$ cat src/rtl/adder_pipe_pkg.sv
// Shared types and the stage-0 add/subtract helper for adder_pipe.
// Define ADDER_PIPE_SAT_EN to clamp the low W bits on carry/borrow.
package adder_pipe_pkg;

    typedef enum logic {
        OP_ADD = 1'b0,
        OP_SUB = 1'b1
    } op_e;

    localparam int unsigned MAX_W = 64;
    localparam int unsigned IDX_W = $clog2(MAX_W + 1);

    // Operands arrive zero-extended to MAX_W; only bits [w:0] of the result are meaningful.
    function automatic logic [MAX_W:0] add_sub(
        input logic [MAX_W-1:0] a,
        input logic [MAX_W-1:0] b,
        input op_e              op,
        input logic [IDX_W-1:0] w
    );
        logic [MAX_W:0] one;
        logic [MAX_W:0] lo_mask;
        logic [MAX_W:0] keep_mask;
        logic [MAX_W:0] r;
`ifdef ADDER_PIPE_SAT_EN
        logic           flag;
`endif
        one       = {{MAX_W{1'b0}}, 1'b1};
        lo_mask   = (one << w) - one;
        keep_mask = (lo_mask << 1) | one;
        if (op == OP_SUB) begin
            r = {1'b0, a} - {1'b0, b};
        end else begin
            r = {1'b0, a} + {1'b0, b};
        end
`ifdef ADDER_PIPE_SAT_EN
        flag = r[w];
`endif
        r = r & keep_mask;
`ifdef ADDER_PIPE_SAT_EN
        // Bit w keeps reporting carry/borrow; only the data bits clamp.
        if (flag) begin
            r = (op == OP_ADD) ? (r | lo_mask) : (r & ~lo_mask);
        end
`endif
        return r;
    endfunction

endpackage

$ cat src/rtl/adder_pipe_stage.sv
// One valid/ready register slice; ready passes back combinationally so
// an occupied slice can still accept while its content moves on.
module adder_pipe_stage
    import adder_pipe_pkg::*;
#(
    parameter int WIDTH = 9
) (
    input  logic             clk_i,
    input  logic             arst_n,
    input  logic             valid_i,
    input  logic [WIDTH-1:0] data_i,
    output logic             ready_o,
    output logic             valid_o,
    output logic [WIDTH-1:0] data_o,
    input  logic             ready_i
);

    logic             valid_q;
    logic [WIDTH-1:0] data_q;

    assign ready_o = ~valid_q | ready_i;
    assign valid_o = valid_q;
    assign data_o  = data_q;

    // Data only loads on a real transfer so a stalled slice holds its value.
    always_ff @(posedge clk_i or negedge arst_n) begin
        if (!arst_n) begin
            valid_q <= 1'b0;
            data_q  <= '0;
        end else if (ready_o) begin
            valid_q <= valid_i;
            if (valid_i) begin
                data_q <= data_i;
            end
        end
    end

endmodule

$ cat src/rtl/adder_pipe.sv
// Pipelined add/subtract with joined operand channels and a stallable result channel.
// Optional build macro: ADDER_PIPE_SAT_EN (saturating result data bits).
module adder_pipe
    import adder_pipe_pkg::*;
#(
    parameter int DATA_IN_WIDTH = 8,
    parameter int STAGES        = 2
) (
    input  logic                         clk_i,
    input  logic                         arst_n,
    input  logic [DATA_IN_WIDTH-1:0]     in_A,
    input  logic                         in_A_valid,
    output logic                         in_A_ready,
    input  logic [DATA_IN_WIDTH-1:0]     in_B,
    input  logic                         in_op,
    input  logic                         in_B_valid,
    output logic                         in_B_ready,
    output logic [DATA_IN_WIDTH:0]       out,
    output logic                         out_valid,
    input  logic                         out_ready,
    output logic [$clog2(STAGES+1)-1:0]  count_o
);

    localparam int RW = DATA_IN_WIDTH + 1;
    localparam int CW = $clog2(STAGES + 1);

    logic [STAGES:0] valid_c;
    logic [STAGES:0] ready_c;
    logic [RW-1:0]   data_c [STAGES+1];
    logic            s0_free;
    logic            accept;
    logic            out_fire;
    logic [CW-1:0]   count_q;

    // Readies are forced low while reset is asserted, even though the slices look empty.
    assign s0_free    = ready_c[0] & arst_n;
    assign accept     = in_A_valid & in_B_valid & s0_free;
    assign in_A_ready = in_B_valid & s0_free;
    assign in_B_ready = in_A_valid & s0_free;

    assign valid_c[0] = accept;
    assign data_c[0]  = RW'(add_sub(MAX_W'(in_A), MAX_W'(in_B), op_e'(in_op),
                                    IDX_W'(DATA_IN_WIDTH)));
    assign ready_c[STAGES] = out_ready;

    for (genvar k = 0; k < STAGES; k++) begin : g_stage
        adder_pipe_stage #(
            .WIDTH (RW)
        ) u_stage (
            .clk_i   (clk_i),
            .arst_n  (arst_n),
            .valid_i (valid_c[k]),
            .data_i  (data_c[k]),
            .ready_o (ready_c[k]),
            .valid_o (valid_c[k+1]),
            .data_o  (data_c[k+1]),
            .ready_i (ready_c[k+1])
        );
    end

    assign out       = data_c[STAGES];
    assign out_valid = valid_c[STAGES];
    assign out_fire  = out_valid & out_ready;
    assign count_o   = count_q;

    // Occupancy: simultaneous accept and drain cancel out.
    always_ff @(posedge clk_i or negedge arst_n) begin
        if (!arst_n) begin
            count_q <= '0;
        end else begin
            case ({accept, out_fire})
                2'b10:   count_q <= count_q + CW'(1);
                2'b01:   count_q <= count_q - CW'(1);
                default: count_q <= count_q;
            endcase
        end
    end

endmodule

$ cat config.mk
export PLATFORM = asap7
export DESIGN_NAME = adder_pipe
export DESIGN_NICKNAME = d
export VERILOG_FILES = /design/src/rtl/adder_pipe_pkg.sv /design/src/rtl/adder_pipe_stage.sv /design/src/rtl/adder_pipe.sv
export SDC_FILE = /design/constraint.sdc
export NUM_CORES = 1
export LEC_CHECK = 0
export BUFFER_PORTS_ARGS = -buffer_cell BUFx2_ASAP7_75t_R
export CAP_MARGIN = 0
export CORE_ASPECT_RATIO = 1.4
export CORE_UTILIZATION = 30
export CORNER = WC
export CTS_CLUSTER_DIAMETER = 8
export DETAILED_ROUTE_END_ITERATION = 7
export HOLD_SLACK_MARGIN = 8.0
export PLACE_DENSITY = 0.53
export SLEW_MARGIN = 20
export SYNTH_ARGS = -nofsm -noshare
export SYNTH_HDL_FRONTEND = slang
export SYNTH_SLANG_ARGS = --single-unit
$ cat constraint.sdc
# times in ps, capacitances in fF
create_clock -name clk_i -period 740 [get_ports clk_i]
set_input_delay 37 -clock clk_i [delete_from_list [all_inputs] [get_ports clk_i]]
set_output_delay 37 -clock clk_i [all_outputs]
set_load 1 [all_outputs]
-- Word-level counts from Yosys, hierarchy flattened
Cells that the tools add are included.
W data, S select, Z words.
- add/sub/neg operators: 4
- eq/ne operators: 2
- muxes and demuxes: 2
- bitwise operators: 10
- reductions and logical operators: 3
- operators with widths (cell ; count):
    $add A8 B8 Y9 ; 1
    $mux W9 ; 1
    $sub A8 B8 Y9 ; 1
    $and A1 B1 Y1 ; 6
    $pmux W2 S2 ; 1
    $reduce_and A2 Y1 ; 2
    $add A2 B1 Y2 const B ; 1
    $eq A2 B1 Y1 const B ; 1
    $eq A2 B2 Y1 const B ; 1
    $not A1 Y1 ; 2
    $or A1 B1 Y1 ; 2
    $reduce_bool A2 Y1 ; 1
    $sub A2 B1 Y2 const B ; 1
- bits in registers: 22

-- Longest topological paths before layout
Gate-level depths: netlist of the first run.
- depth in word-level cells: 7
- mapped depth: 15
- mapped depth without buffers: 12

-- Hierarchy
From an unflattened synthesis of the first run, not the netlist that was laid out.
- cell total of the unflattened synthesis: 189
- area total of the unflattened synthesis: 25.209 um^2
- modules (own cells, without submodules) (module ; times used ; cells each ; area each (um^2) ; seq. area each (um^2)):
    adder_pipe_stage ; 2 ; 47 ; 7.086 ; 3.791
    adder_pipe ; 1 ; 95 ; 11.037 ; 0.758

-- Worst setup path after synthesis of the first run
OpenSTA, ideal clock, no wires.
- kind: input port to flip-flop
- start: input in_op
- end: register g_stage[0].u_stage.data_q[7]
- setup time: 33.3 ps
- arrival: 628.9 ps
- required time: 706.7 ps
- setup slack: 77.8 ps
- cell stages on the path: 15
- buffers on the path: 3
- cell sequence: BUFx3 > INVx1 > BUFx2 > AND2x2 > XNOR2x2 > FAx1 > INVx1 > FAx1 > AOI21x1 > AO33x2 > AO21x1 > MAJx2 > AOI221x1 > OA211x2 > BUFx2
- longest elaborated chain between the ends: 1
- RTL lines (what ; RTL line ; source):
    from (decl) ; adder_pipe.sv:15 ; input logic in_op,
    $mux W9 ; adder_pipe_pkg.sv:30 ; if (op == OP_SUB) begin
    to (signal assigned) ; adder_pipe_stage.sv:33 ; data_q <= data_i;
    to (decl) ; adder_pipe_stage.sv:19 ; logic [WIDTH-1:0] data_q;
Every way passes these cells.
A chain may end at the register's enable or synchronous reset.

-- Worst setup path in the final report of the first run
Ends and elaborated chain as after synthesis.

==> summary.md, run 1 <==
| Metric | Value |
|---|---|
| Sequential area share after synthesis | `32.01%` |
| Period utilisation layout | `70.33%` |
| Synth Flop Type | `DFFASRHQNx1` |
| Starting density of the core | `30.81%` |
| Register bit count reported by yosys | `22` |
| Core Util, Final | `36.53%` |
| RSZ-0062 raised after global routing | `no` |
| Power Density | `3260 nW/um^2` |
| Place WS | `134.3 ps` |
| Hpwl dp | `350.7 um` |
| Vias in the first global route | `1644` |
| Slew margin rel. | `35.15%` |
| Worst hold-check path type | `in2reg` |
| Die area | `128.6 sq um` |
| Final nets | `268` |
| Row cnt | `40` |
| Design Power | `100.7 uW` |
| Max Cap Viol | `0` |
| First-pass GRT wire length | `709 um` |
| Worst Reg-to-Reg Cells | `6` |
| CTS Buf Count | `3` |
| Yosys Warn Count | `1` |
| Mean Syn Cell Area | `0.1316 sq um` |
| Worst setup path start | `in_op` |
| Synth Instances | `198` |
| Via count | `1673` |
| Ys async rst share | `100.0%` |
| All-Layer GR Usage | `4.197%` |
| Min setup slack post-route | `219.6 ps` |
| R2R Path End | `g_stage[0].u_stage.data_o[7]` |
| Root buffer cell | `BUFx4` |
| Number of remaining DRC errors | `0` |
| # setup viols final | `0` |
| Clock Tree Buf Depth | `2` |
| Die H | `13.03 um` |
| Vias per cell | `5.196` |
| Fmax | `1.921 GHz` |
| Type of the worst setup path | `in2reg` |
| GPL Wtd Cong | `0.4955` |
| Leak pwr | `264.1 nW` |
| Post-CTS sizing | `0` |
| Largest net degree at the start of global routing | `23` |
| Routed wire per std cell | `1.307 um` |
| Top cell type's share of synthesized area | `32.01%` |
| Drt total wl | `421 um` |
| Worst R2R Start | `g_stage[1].u_stage.valid_o` |
| Synth cell count leaders | `22 x DFFASRHQNx1, 22 x INVx1, 19 x NAND2x1` |
| Clk_skew | `5.020 ps` |
| Setup crit end kind | `flip-flop` |
| Total Neg Setup Slack | `0 ps` |
| Die X | `9.876 um` |
| Post-route minimum period | `520.4 ps` |
| Leading area contributor after synthesis | `DFFASRHQNx1` |
| Crit path capture | `g_stage[0].u_stage.data_o[7]` |
| # diodes | `0` |
| Peak supply drop | `0.0006299 V` |
| Hold Path Cell Cnt | `3` |
| Port Buffers | `35` |
| DR pass1 iterations | `3` |
| Synth Cell Area | `26.05 sq um` |
| Share of cells above drive strength 1 | `40.50%` |
| Crit path DAT | `568 ps` |
| Count of cell types in the netlist | `33` |
| Crit-path max FO | `7` |
| Final ANT Viol Nets | `0` |
| Hold_ws | `19.74 ps` |
| Status | `completed` |
| Area delta synth->final | `18.58%` |
| Max H-tree Level | `1` |
| R2R setup slack | `236 ps` |
| Type of origin of the critical path | `input pin` |
| Ports | `36` |
| Clk slew on worst S/H paths | `33 ps` |
| Initial DRC count | `15` |
| Tightest Pin Transition | `207.5 ps` |
| CTS tree | `built` |
| CTS sink cnt | `22` |
| Worst-Skew Late Latency | `75 ps` |
| Data required, critical path | `788 ps` |
| Total core area | `84.56 sq um` |
| GR Overflow Total | `0` |
| Fin. Hold Viols | `0` |
| Final slew viol count | `0` |
| Synth area leaders | `DFFASRHQNx1 32%, XNOR2x2 7.4%, OA21x2 6.7%, NAND2x1 6.4%, BUFx2 4.5%` |
registers in the layout (all words and copies together), names as in the netlist:
register	count
g_stage.u_stage.data_o	18
count_o	2
g_stage.u_stage.valid_o	2
cell families after synthesis:
kind of cell / Yosys count / synth area share, %
XOR/XNOR: 18 / 11.14
other: 1 / 0.1679
AO/OA/AOI/OAI: 44 / 19.98
flip-flops: 22 / 32.01
buffers and inverters: 42 / 9.961
AND/OR/NAND/NOR: 67 / 24.17
adder cells (fa/ha/maj): 4 / 2.574
what timing repair did:
action	in CTS	in global routing
hold buffers	4	0
hold endpoints to repair	23	0
setup buffers	0	0
power breakdown:
group / switching [mW] / total [mW] / internal (mW)
Sequential: 0.00490 / 0.0434 / 0.0384
Combinational: 0.0186 / 0.0439 / 0.0250
Clock: 0.00765 / 0.0134 / 0.00576
final cells by class:
cell class                      count  area (sq um)
Fill cell                         439         53.67
Tie cell                           22        0.9623
Clock buffer                        3        0.3062
Timing Repair Buffer               40         2.916
Multi-Input combinational cell    133         15.08
Tap cell                           80         2.333
Sequential cell                    22         8.340
Inverter                           22        0.9623
worst min-delay path by stage:
stage,start,endpoint
floorplan,arst_n,count_o[0]
global placement,out_ready,g_stage[1].u_stage.valid_o
detailed placement,out_ready,g_stage[1].u_stage.valid_o
CTS,in_A_valid,g_stage[0].u_stage.data_o[2]
global route,in_A_valid,g_stage[0].u_stage.data_o[2]
finish,in_A_valid,g_stage[0].u_stage.data_o[2]
cells in the final DEF, fill, tap and decap left out, drive strengths merged, types with 3 or more instances in the layout:
cell	netlist	final
OR3	5	5
XNOR2	13	13
OR4	4	4
OAI21	4	4
TIEHI	1	22
NAND2	19	19
DFFASRHQN	22	22
NOR2	10	10
NOR3	3	3
AND3	11	11
XOR2	5	5
INV	22	22
AOI21	5	5
OA21	17	17
AND4	4	4
BUF	20	43
OA211	4	4
OR2	3	3
AND2	7	7
AO21	6	6
critical path, stage by stage:
cell and delay [ps]:
BUFx2 37, INVx1 23, AND2x2 33, XNOR2x2 56, FAx1 35, INVx1 41
FAx1 63, AOI21x1 25, AO33x2 65, AO21x1 41, MAJx2 47, AOI221x1 20
OA211x2 45
per-layer routing:
metal | track usage [%] | wire length (um) | up-vias
M1 | - | - | 711
M2 | 8.524 | 162 | 889
M3 | 8.956 | 212 | 56
M4 | 0.9782 | 28 | 17
M5 | 1.975 | 19 | 0
M6 | 0 | 0 | 0
M7 | 0 | 0 | -
stage by stage:
step           cells  instance area [sq um]
3_5_place_dp     315                  30.30
2_1_floorplan    219                  26.97
3_3_place_gp     315                  30.30
5_1_grt          322                  30.90
4_1_cts          322                  30.90
6_report         322                  30.90
No activity file was read; power rests on OpenSTA's default activity.
==> run 2, diff against run 1 <==
ABC_AREA = 1   (was unset)
PLACE_DENSITY = 0.54   (was 0.53)
clock period = 450 ps   (was 740 ps; I/O delays follow)
==> summary.md, run 2 <==
| Metric | Value |
|---|---|
| Share of cells above drive strength 1 | `28.07% (-12 points)` |
| Placed Cells | `358 (+14%)` |
| Final ANT Viol Nets | `0 (unchanged)` |
| Vias per cell | `4.755 (-8.5%)` |
| Drt total wl | `403 um (-4.3%)` |
| Crit-path max FO | `7 (unchanged)` |
| Number of remaining DRC errors | `0 (unchanged)` |
| Type of the worst setup path | `reg2reg` |
| Max FFs per register | `18 (unchanged)` |
| Crit path max-delay family | `compound AO/OA/AOI/OAI gates` |
| Total Neg Setup Slack | `0 ps (unchanged)` |
| Placed cell area | `32.37 sq um (+6.8%)` |
| GPL Wtd Cong | `0.5033 (+1.6%)` |
| Top cell type's share of synthesized area | `31.22% (-0.79 points)` |
| Hpwl dp | `365.3 um (+4.2%)` |
| Crit path DAT | `469 ps (-99 ps)` |
| Post-route cell area | `33.21 sq um (+7.5%)` |
| Leak pwr | `283.0 nW (+7.2%)` |
| CP most frequent cell | `AO21x1` |
| Synth Instances | `222 (+12%)` |
| CP peak stage delay | `100 ps (+36 ps)` |
| Most common cell after layout, fill and taps aside | `BUFx2` |
| CTS Buf Count | `3 (unchanged)` |
| Status | `completed` |
| Port Buffers | `35 (unchanged)` |
| Critical path, cell by cell | `INVx1 > AO21x1 > NOR2x1 > AND2x2 > INVx3 > AO21x1 > NAND2x1 > OA21x2 > XOR2x2` |
| Synth Cell Area | `26.71 sq um (+2.5%)` |
| DR pass1 iterations | `3 (unchanged)` |
| Leading area contributor after synthesis | `DFFASRHQNx1` |
| Post-CTS Setup Inserts | `0 (unchanged)` |
| Die H | `13.16 um (+1.1%)` |
| Core Util, Final | `37.80% (+1.3 points)` |
| Register bit count reported by yosys | `22 (unchanged)` |
| CTS tree | `built` |
| Ports | `36 (unchanged)` |
| Clock Tree Buf Depth | `2 (unchanged)` |
| Row cnt | `41 (+2.5%)` |
| Final nets | `310 (+16%)` |
| Die area | `131.3 sq um (+2.1%)` |
| Slew margin rel. | `54.98% (+20 points)` |
| M2 Wirelength | `148 um (-8.6%)` |
| Most frequent cell after synthesis | `INVx1` |
| Data required, critical path | `501 ps (-286 ps)` |
| Worst-Skew Late Latency | `74 ps (about the same)` |
| Hold_buf cts | `5 (+1)` |
| All-Layer GR Usage | `4.095% (-0.10 points)` |
| Max H-tree Level | `1 (unchanged)` |
| Final slew viol count | `0 (unchanged)` |
| Peak supply drop | `0.001108 V (+76%)` |
| CTS sink cnt | `22 (unchanged)` |
| Post-route minimum period | `417.6 ps` |
| RSZ-0062 raised after global routing | `no` |
| Fmax | `2.395 GHz` |
| Synth area leaders | `DFFASRHQNx1 31%, NOR2x1 10%, OAI21x1 8.3%, AOI21x1 7.9%, AO21x1 6.9%` |
| Count of cell types in the netlist | `25 (-24%)` |
| Largest net degree at the start of global routing | `23 (unchanged)` |
| Tightest Pin Transition | `144.1 ps (-63.47 ps)` |
| Ys async rst share | `100.0% (unchanged)` |
| Total core area | `87.87 sq um (+3.9%)` |
| Setup crit end kind | `flip-flop` |
| M4 wire length | `32 um (+14%)` |
| Layout Cells excl Fill | `367 (+14%)` |
| Design Power | `164.8 uW (+64%)` |
| GR Overflow Total | `0 (unchanged)` |
| # setup viols final | `0 (unchanged)` |
| Synth cell count leaders | `42 x INVx1, 31 x NOR2x1, 22 x DFFASRHQNx1` |
| Worst hold-check path type | `in2async` |
| Starting density of the core | `30.40% (-0.41 points)` |
| Clk_skew | `4.126 ps (-0.8941 ps)` |
| Routed wire per std cell | `1.098 um (-16%)` |
| Yosys Warn Count | `1 (unchanged)` |
| Via count | `1745 (+4.3%)` |
| # diodes | `0 (unchanged)` |
| Clk slew on worst S/H paths | `35 ps (+2 ps)` |
| Initial DRC count | `8 (-7)` |
| Fin. Hold Viols | `0 (unchanged)` |
| Area delta synth->final | `24.34%` |
| Sequential area share after synthesis | `31.22% (-0.79 points)` |
| Max Cap Viol | `0 (unchanged)` |
| Die X | `9.974 um (+0.99%)` |
| Root buffer cell | `BUFx4` |
| Synth Flop Type | `DFFASRHQNx1` |
| Power Density | `4962 nW/um^2 (+52%)` |
| First-pass GRT wire length | `731 um (+3.1%)` |
| Buf/Inv on CP | `2 (-1)` |
| Vias in the first global route | `1795 (+9.2%)` |
| Max layer used | `M5` |
| Period utilisation layout | `92.80%` |
| Post-CTS sizing | `0 (unchanged)` |
| Leading cell types in the layout, fill and taps excluded | `54 x BUFx2, 42 x INVx1, 31 x NOR2x1` |
| M3 WL | `199 um (-6.1%)` |
| Critical path's slowest cell | `DFFASRHQNx1` |
| Type of origin of the critical path | `flip-flop` |
| Mean Syn Cell Area | `0.1203 sq um (-8.6%)` |
==> run 2: final timing paths <==
kind | startpoint | to | slack [ps] | cells past startpoint
max in group asynchronous | arst_n | g_stage[1].u_stage.data_o[7] | 399 | 3
worst max-delay path | g_stage[0].u_stage.valid_o | count_o[1] | 32 | 9
worst max register to register | g_stage[0].u_stage.valid_o | count_o[1] | 32 | 9
worst min-delay path | arst_n | count_o[1] | 10 | 3
worst min register to register | g_stage[0].u_stage.data_o[4] | g_stage[0].u_stage.data_o[4] | 85 | 1
min in group clk_i | in_A[0] | g_stage[0].u_stage.data_o[0] | 10 | 3
==> run 2: cell type report <==
| type | count | area (sq um) |
|---|---|---|
| Tie cell | 22 | 0.9623 |
| Timing Repair Buffer | 54 | 3.937 |
| Tap cell | 82 | 2.391 |
| Inverter | 44 | 2.100 |
| Sequential cell | 22 | 8.340 |
| Multi-Input combinational cell | 139 | 15.00 |
| Fill cell | 483 | 54.66 |
| Clock buffer | 4 | 0.4811 |
==> run 2: layer usage <==
layer | vias up | global-route usage [%]
M4 | 15 | 1.157
M1 | 776 | -
M7 | - | 0
M2 | 901 | 8.126
M5 | 0 | 2.057
M6 | 0 | 0
M3 | 53 | 8.594
==> run 2: kinds of logic after synthesis <==
group,synth area share [%]
xor+xnor,5.459
flops,31.22
compound gates,24.73
fa+ha+maj,1.528
simple gates,24.45
buf+inv,12.45
other cells,0.1638
==> run 2: worst min-delay path: stages <==
cell	delay [ps]
BUFx2	19
BUFx2	25
BUFx2	72
==> run 2: power by group <==
| group | switching, mW | internal [mW] | total, mW |
|---|---|---|---|
| Clock | 0.0129 | 0.0153 | 0.0282 |
| Combinational | 0.0363 | 0.0367 | 0.0732 |
| Sequential | 0.00563 | 0.0577 | 0.0634 |
==> run 2: per-stage QoR <==
stage | hold WS, ps | setup WS (ps)
3_3_place_gp | 75.56 | -30.47
5_1_grt | 11.05 | 8.899
6_report | 10.11 | 32.41
3_5_place_dp | 75.22 | -38.31
4_1_cts | 9.674 | 27.71
2_1_floorplan | -5.748 | -15.85
==> run 3, diff against run 2 <==
ABC_AREA = unset   (was 1)
PLACE_DENSITY = 0.55   (was 0.54)
==> summary.md, run 3 (synthesized netlist as in run 1, its figures left out) <==
| Metric | Value |
|---|---|
| Worst hold-check path type | `in2reg` |
| Multi-input gate area | `15.13 sq um (+0.87%)` |
| Final ANT Viol Nets | `0 (unchanged)` |
| Number of remaining DRC errors | `0 (unchanged)` |
| Post-route minimum period | `439.2 ps (+21.64 ps)` |
| Clock share of power | `13.1% (-4.0 points)` |
| Final nets | `297 (-4.2%)` |
| Hold Path Cell Cnt | `4` |
| Slew margin rel. | `53.73% (-1.3 points)` |
| CTS sink cnt | `22 (unchanged)` |
| Part of the power in registers | `41.8% (+3.3 points)` |
| CP most frequent cell | `FAx1` |
| All-Layer GR Usage | `4.176% (+0.081 points)` |
| Final slew viol count | `0 (unchanged)` |
| Most common cell after layout, fill and taps aside | `BUFx2` |
| CTS Buf Count | `3 (unchanged)` |
| CTS tree | `built` |
| Min setup slack post-route | `10.77 ps (-21.64 ps)` |
| Worst-Skew Late Latency | `74 ps (about the same)` |
| Via count | `1823 (+4.5%)` |
| Vias in the first global route | `1701 (-5.2%)` |
| Largest net degree at the start of global routing | `24 (+4.3%)` |
| Worst Reg-to-Reg Cells | `6 (-3)` |
| Type of origin of the critical path | `input pin` |
| Switching pwr | `52.62 uW (-4.0%)` |
| Starting density of the core | `30.81% (+0.41 points)` |
| Post-route cell area | `33.18 sq um (about the same)` |
| Place WS | `-83.06 ps (-44.75 ps)` |
| Sw frac | `30.88% (-2.4 points)` |
| Area delta synth->final | `27.37%` |
| Peak supply drop | `0.001092 V (-1.5%)` |
| Port Buffers | `35 (unchanged)` |
| Share of cells above drive strength 1 | `47.23% (+19 points)` |
| Crit path DAT | `486 ps (+18 ps)` |
| Clock Tree Buf Depth | `2 (unchanged)` |
| Initial DRC count | `19 (+11)` |
| Critical path, cell by cell | `BUFx3 > INVx8 > AND2x4 > XNOR2x2 > FAx1 > INVx1 > FAx1 > AOI21x1 > AO33x2 > AO21x1 > MAJx2 > AOI221x1 > OA211x2` |
| Die area | `128.6 sq um (-2.0%)` |
| First-pass GRT wire length | `711 um (-2.7%)` |
| Status | `completed` |
| Crit-path max FO | `2 (-5)` |
| Max Cap Viol | `0 (unchanged)` |
| Period utilisation layout | `97.61% (+4.8 points)` |
| Internal | `117.5 uW (+7.0%)` |
| Ports | `36 (unchanged)` |
| CP peak stage delay | `60 ps (-40 ps)` |
| M2 Wirelength | `158 um (+6.8%)` |
| Data required, critical path | `497 ps (-4 ps)` |
| Die H | `13.03 um (-1.0%)` |
| Clk slew on worst S/H paths | `34 ps (about the same)` |
| GPL Wtd Cong | `0.5063 (+0.60%)` |
| Hpwl dp | `363 um (-0.63%)` |
| Leak pwr | `302.5 nW (+6.9%)` |
| Layout Cells excl Fill | `351 (-4.4%)` |
| Max H-tree Level | `1 (unchanged)` |
| Root buffer cell | `BUFx4` |
| Clk_skew | `3.525 ps (-0.6009 ps)` |
| DR pass1 iterations | `3 (unchanged)` |
| Fin. Hold Viols | `0 (unchanged)` |
| Placed cell area | `32.50 sq um (+0.41%)` |
| Placed Cells | `343 (-4.2%)` |
| Seq. cell area | `8.340 sq um (unchanged)` |
| Max layer used | `M5` |
| Routed wire per std cell | `1.211 um (+10%)` |
| Fmax | `2.277 GHz (-4.9%)` |
| Total core area | `84.56 sq um (-3.8%)` |
| Row cnt | `40 (-2.4%)` |
| Tightest Pin Transition | `148.1 ps (+4.021 ps)` |
| Die X | `9.876 um (-0.98%)` |
| Max FFs per register | `18 (unchanged)` |
| Type of the worst setup path | `in2reg` |
| Power Density | `5135 nW/um^2 (+3.5%)` |
| Drt total wl | `425 um (+5.5%)` |
| Filler cells | `468 (-3.1%)` |
| Leading cell types in the layout, fill and taps excluded | `68 x BUFx2, 22 x DFFASRHQNx1, 22 x TIEHIx1` |
| RSZ-0062 raised after global routing | `no` |
| # setup viols final | `0 (unchanged)` |
| GR Overflow Total | `0 (unchanged)` |
| Vias per cell | `5.194 (+9.2%)` |
| Setup crit end kind | `flip-flop` |
| # diodes | `0 (unchanged)` |
| M3 WL | `215 um (+8.0%)` |
| Critical path's slowest cell | `AO33x2` |
| M4 wire length | `32 um (unchanged)` |
| Comb pwr share | `45.1% (+0.7 points)` |
-- run 3: changes by cell type in the layout (fill, tap and decap cells not counted), moves of 10 or more --
cell	delta
XNOR2x2	+10
AOI21x1	-13
INVx1	-21
OAI21x1	-15
BUFx2	+14
OA21x2	+14
AO21x1	-15
NOR2x1	-21
-- run 3: repair_timing --
action	in CTS	in global routing
hold endpoints to repair	26	0
hold buffers	4	0
setup buffers	0	1
resized for setup	0	1
endpoints found under the setup margin	0	2
-- run 3: worst paths after layout --
check	from	end	slack, ps
max in group asynchronous	arst_n	count_o[1]	395
hold reg to reg	g_stage[0].u_stage.data_o[1]	g_stage[0].u_stage.data_o[1]	87
hold / removal	out_ready	g_stage[1].u_stage.valid_o	10
setup reg to reg	g_stage[0].u_stage.valid_o	g_stage[0].u_stage.data_o[7]	24
min in group asynchronous	arst_n	g_stage[1].u_stage.data_o[3]	17
setup / recovery	in_op	g_stage[0].u_stage.data_o[7]	11
-- run 3: critical path: cells and delay by family --
kind / cells / cell delay, ps
adder cells (fa/ha/maj): 3 / 126
AND/OR/NAND/NOR: 1 / 25
buffers and inverters: 3 / 73
AO/OA/AOI/OAI: 5 / 182
XOR/XNOR: 1 / 56
-- run 3: layout make-up --
| type | instances | share of cell area [%] |
|---|---|---|
| Tap cell | 80 | 7.030 |
| Clock buffer | 3 | 0.9227 |
| Inverter | 22 | 3.207 |
| Timing Repair Buffer | 69 | 15.20 |
| Tie cell | 22 | 2.900 |
| Sequential cell | 22 | 25.13 |
| Multi-Input combinational cell | 133 | 45.61 |
-- run 3: per-layer routing --
layer | global-route usage [%] | up-vias
M7 | 0 | -
M6 | 0 | 0
M5 | 1.843 | 0
M4 | 1.168 | 16
M3 | 9.175 | 63
M2 | 8.104 | 977
M1 | - | 767
-- run 3: per-stage QoR --
| step | setup TNS [ps] | hold slack, ps | power [mW] | util, % |
|---|---|---|---|---|
| 2_1_floorplan | -276.9 | -5.748 | 0.1355 | - |
| 3_3_place_gp | -334.7 | 46.55 | 0.1490 | 38.43 |
| 3_5_place_dp | -358.3 | 47.49 | 0.1497 | 38.43 |
| 4_1_cts | 0 | 8.807 | 0.1717 | 39.14 |
| 5_1_grt | 0 | 11.50 | 0.1771 | 39.24 |
| 6_report | 0 | 10.34 | 0.1704 | 39.24 |
-- run 3: power groups by stage --
| stage | combinational, mW | sequential [mW] | clock [mW] |
|---|---|---|---|
| 6_report | 0.0769 | 0.0712 | 0.0223 |
| 5_1_grt | 0.0814 | 0.0721 | 0.0237 |
| 4_1_cts | 0.0778 | 0.0714 | 0.0225 |
| 3_5_place_dp | 0.0771 | 0.0726 | 0 |
| 3_3_place_gp | 0.0767 | 0.0723 | 0 |
| 2_1_floorplan | 0.0638 | 0.0718 | 0 |
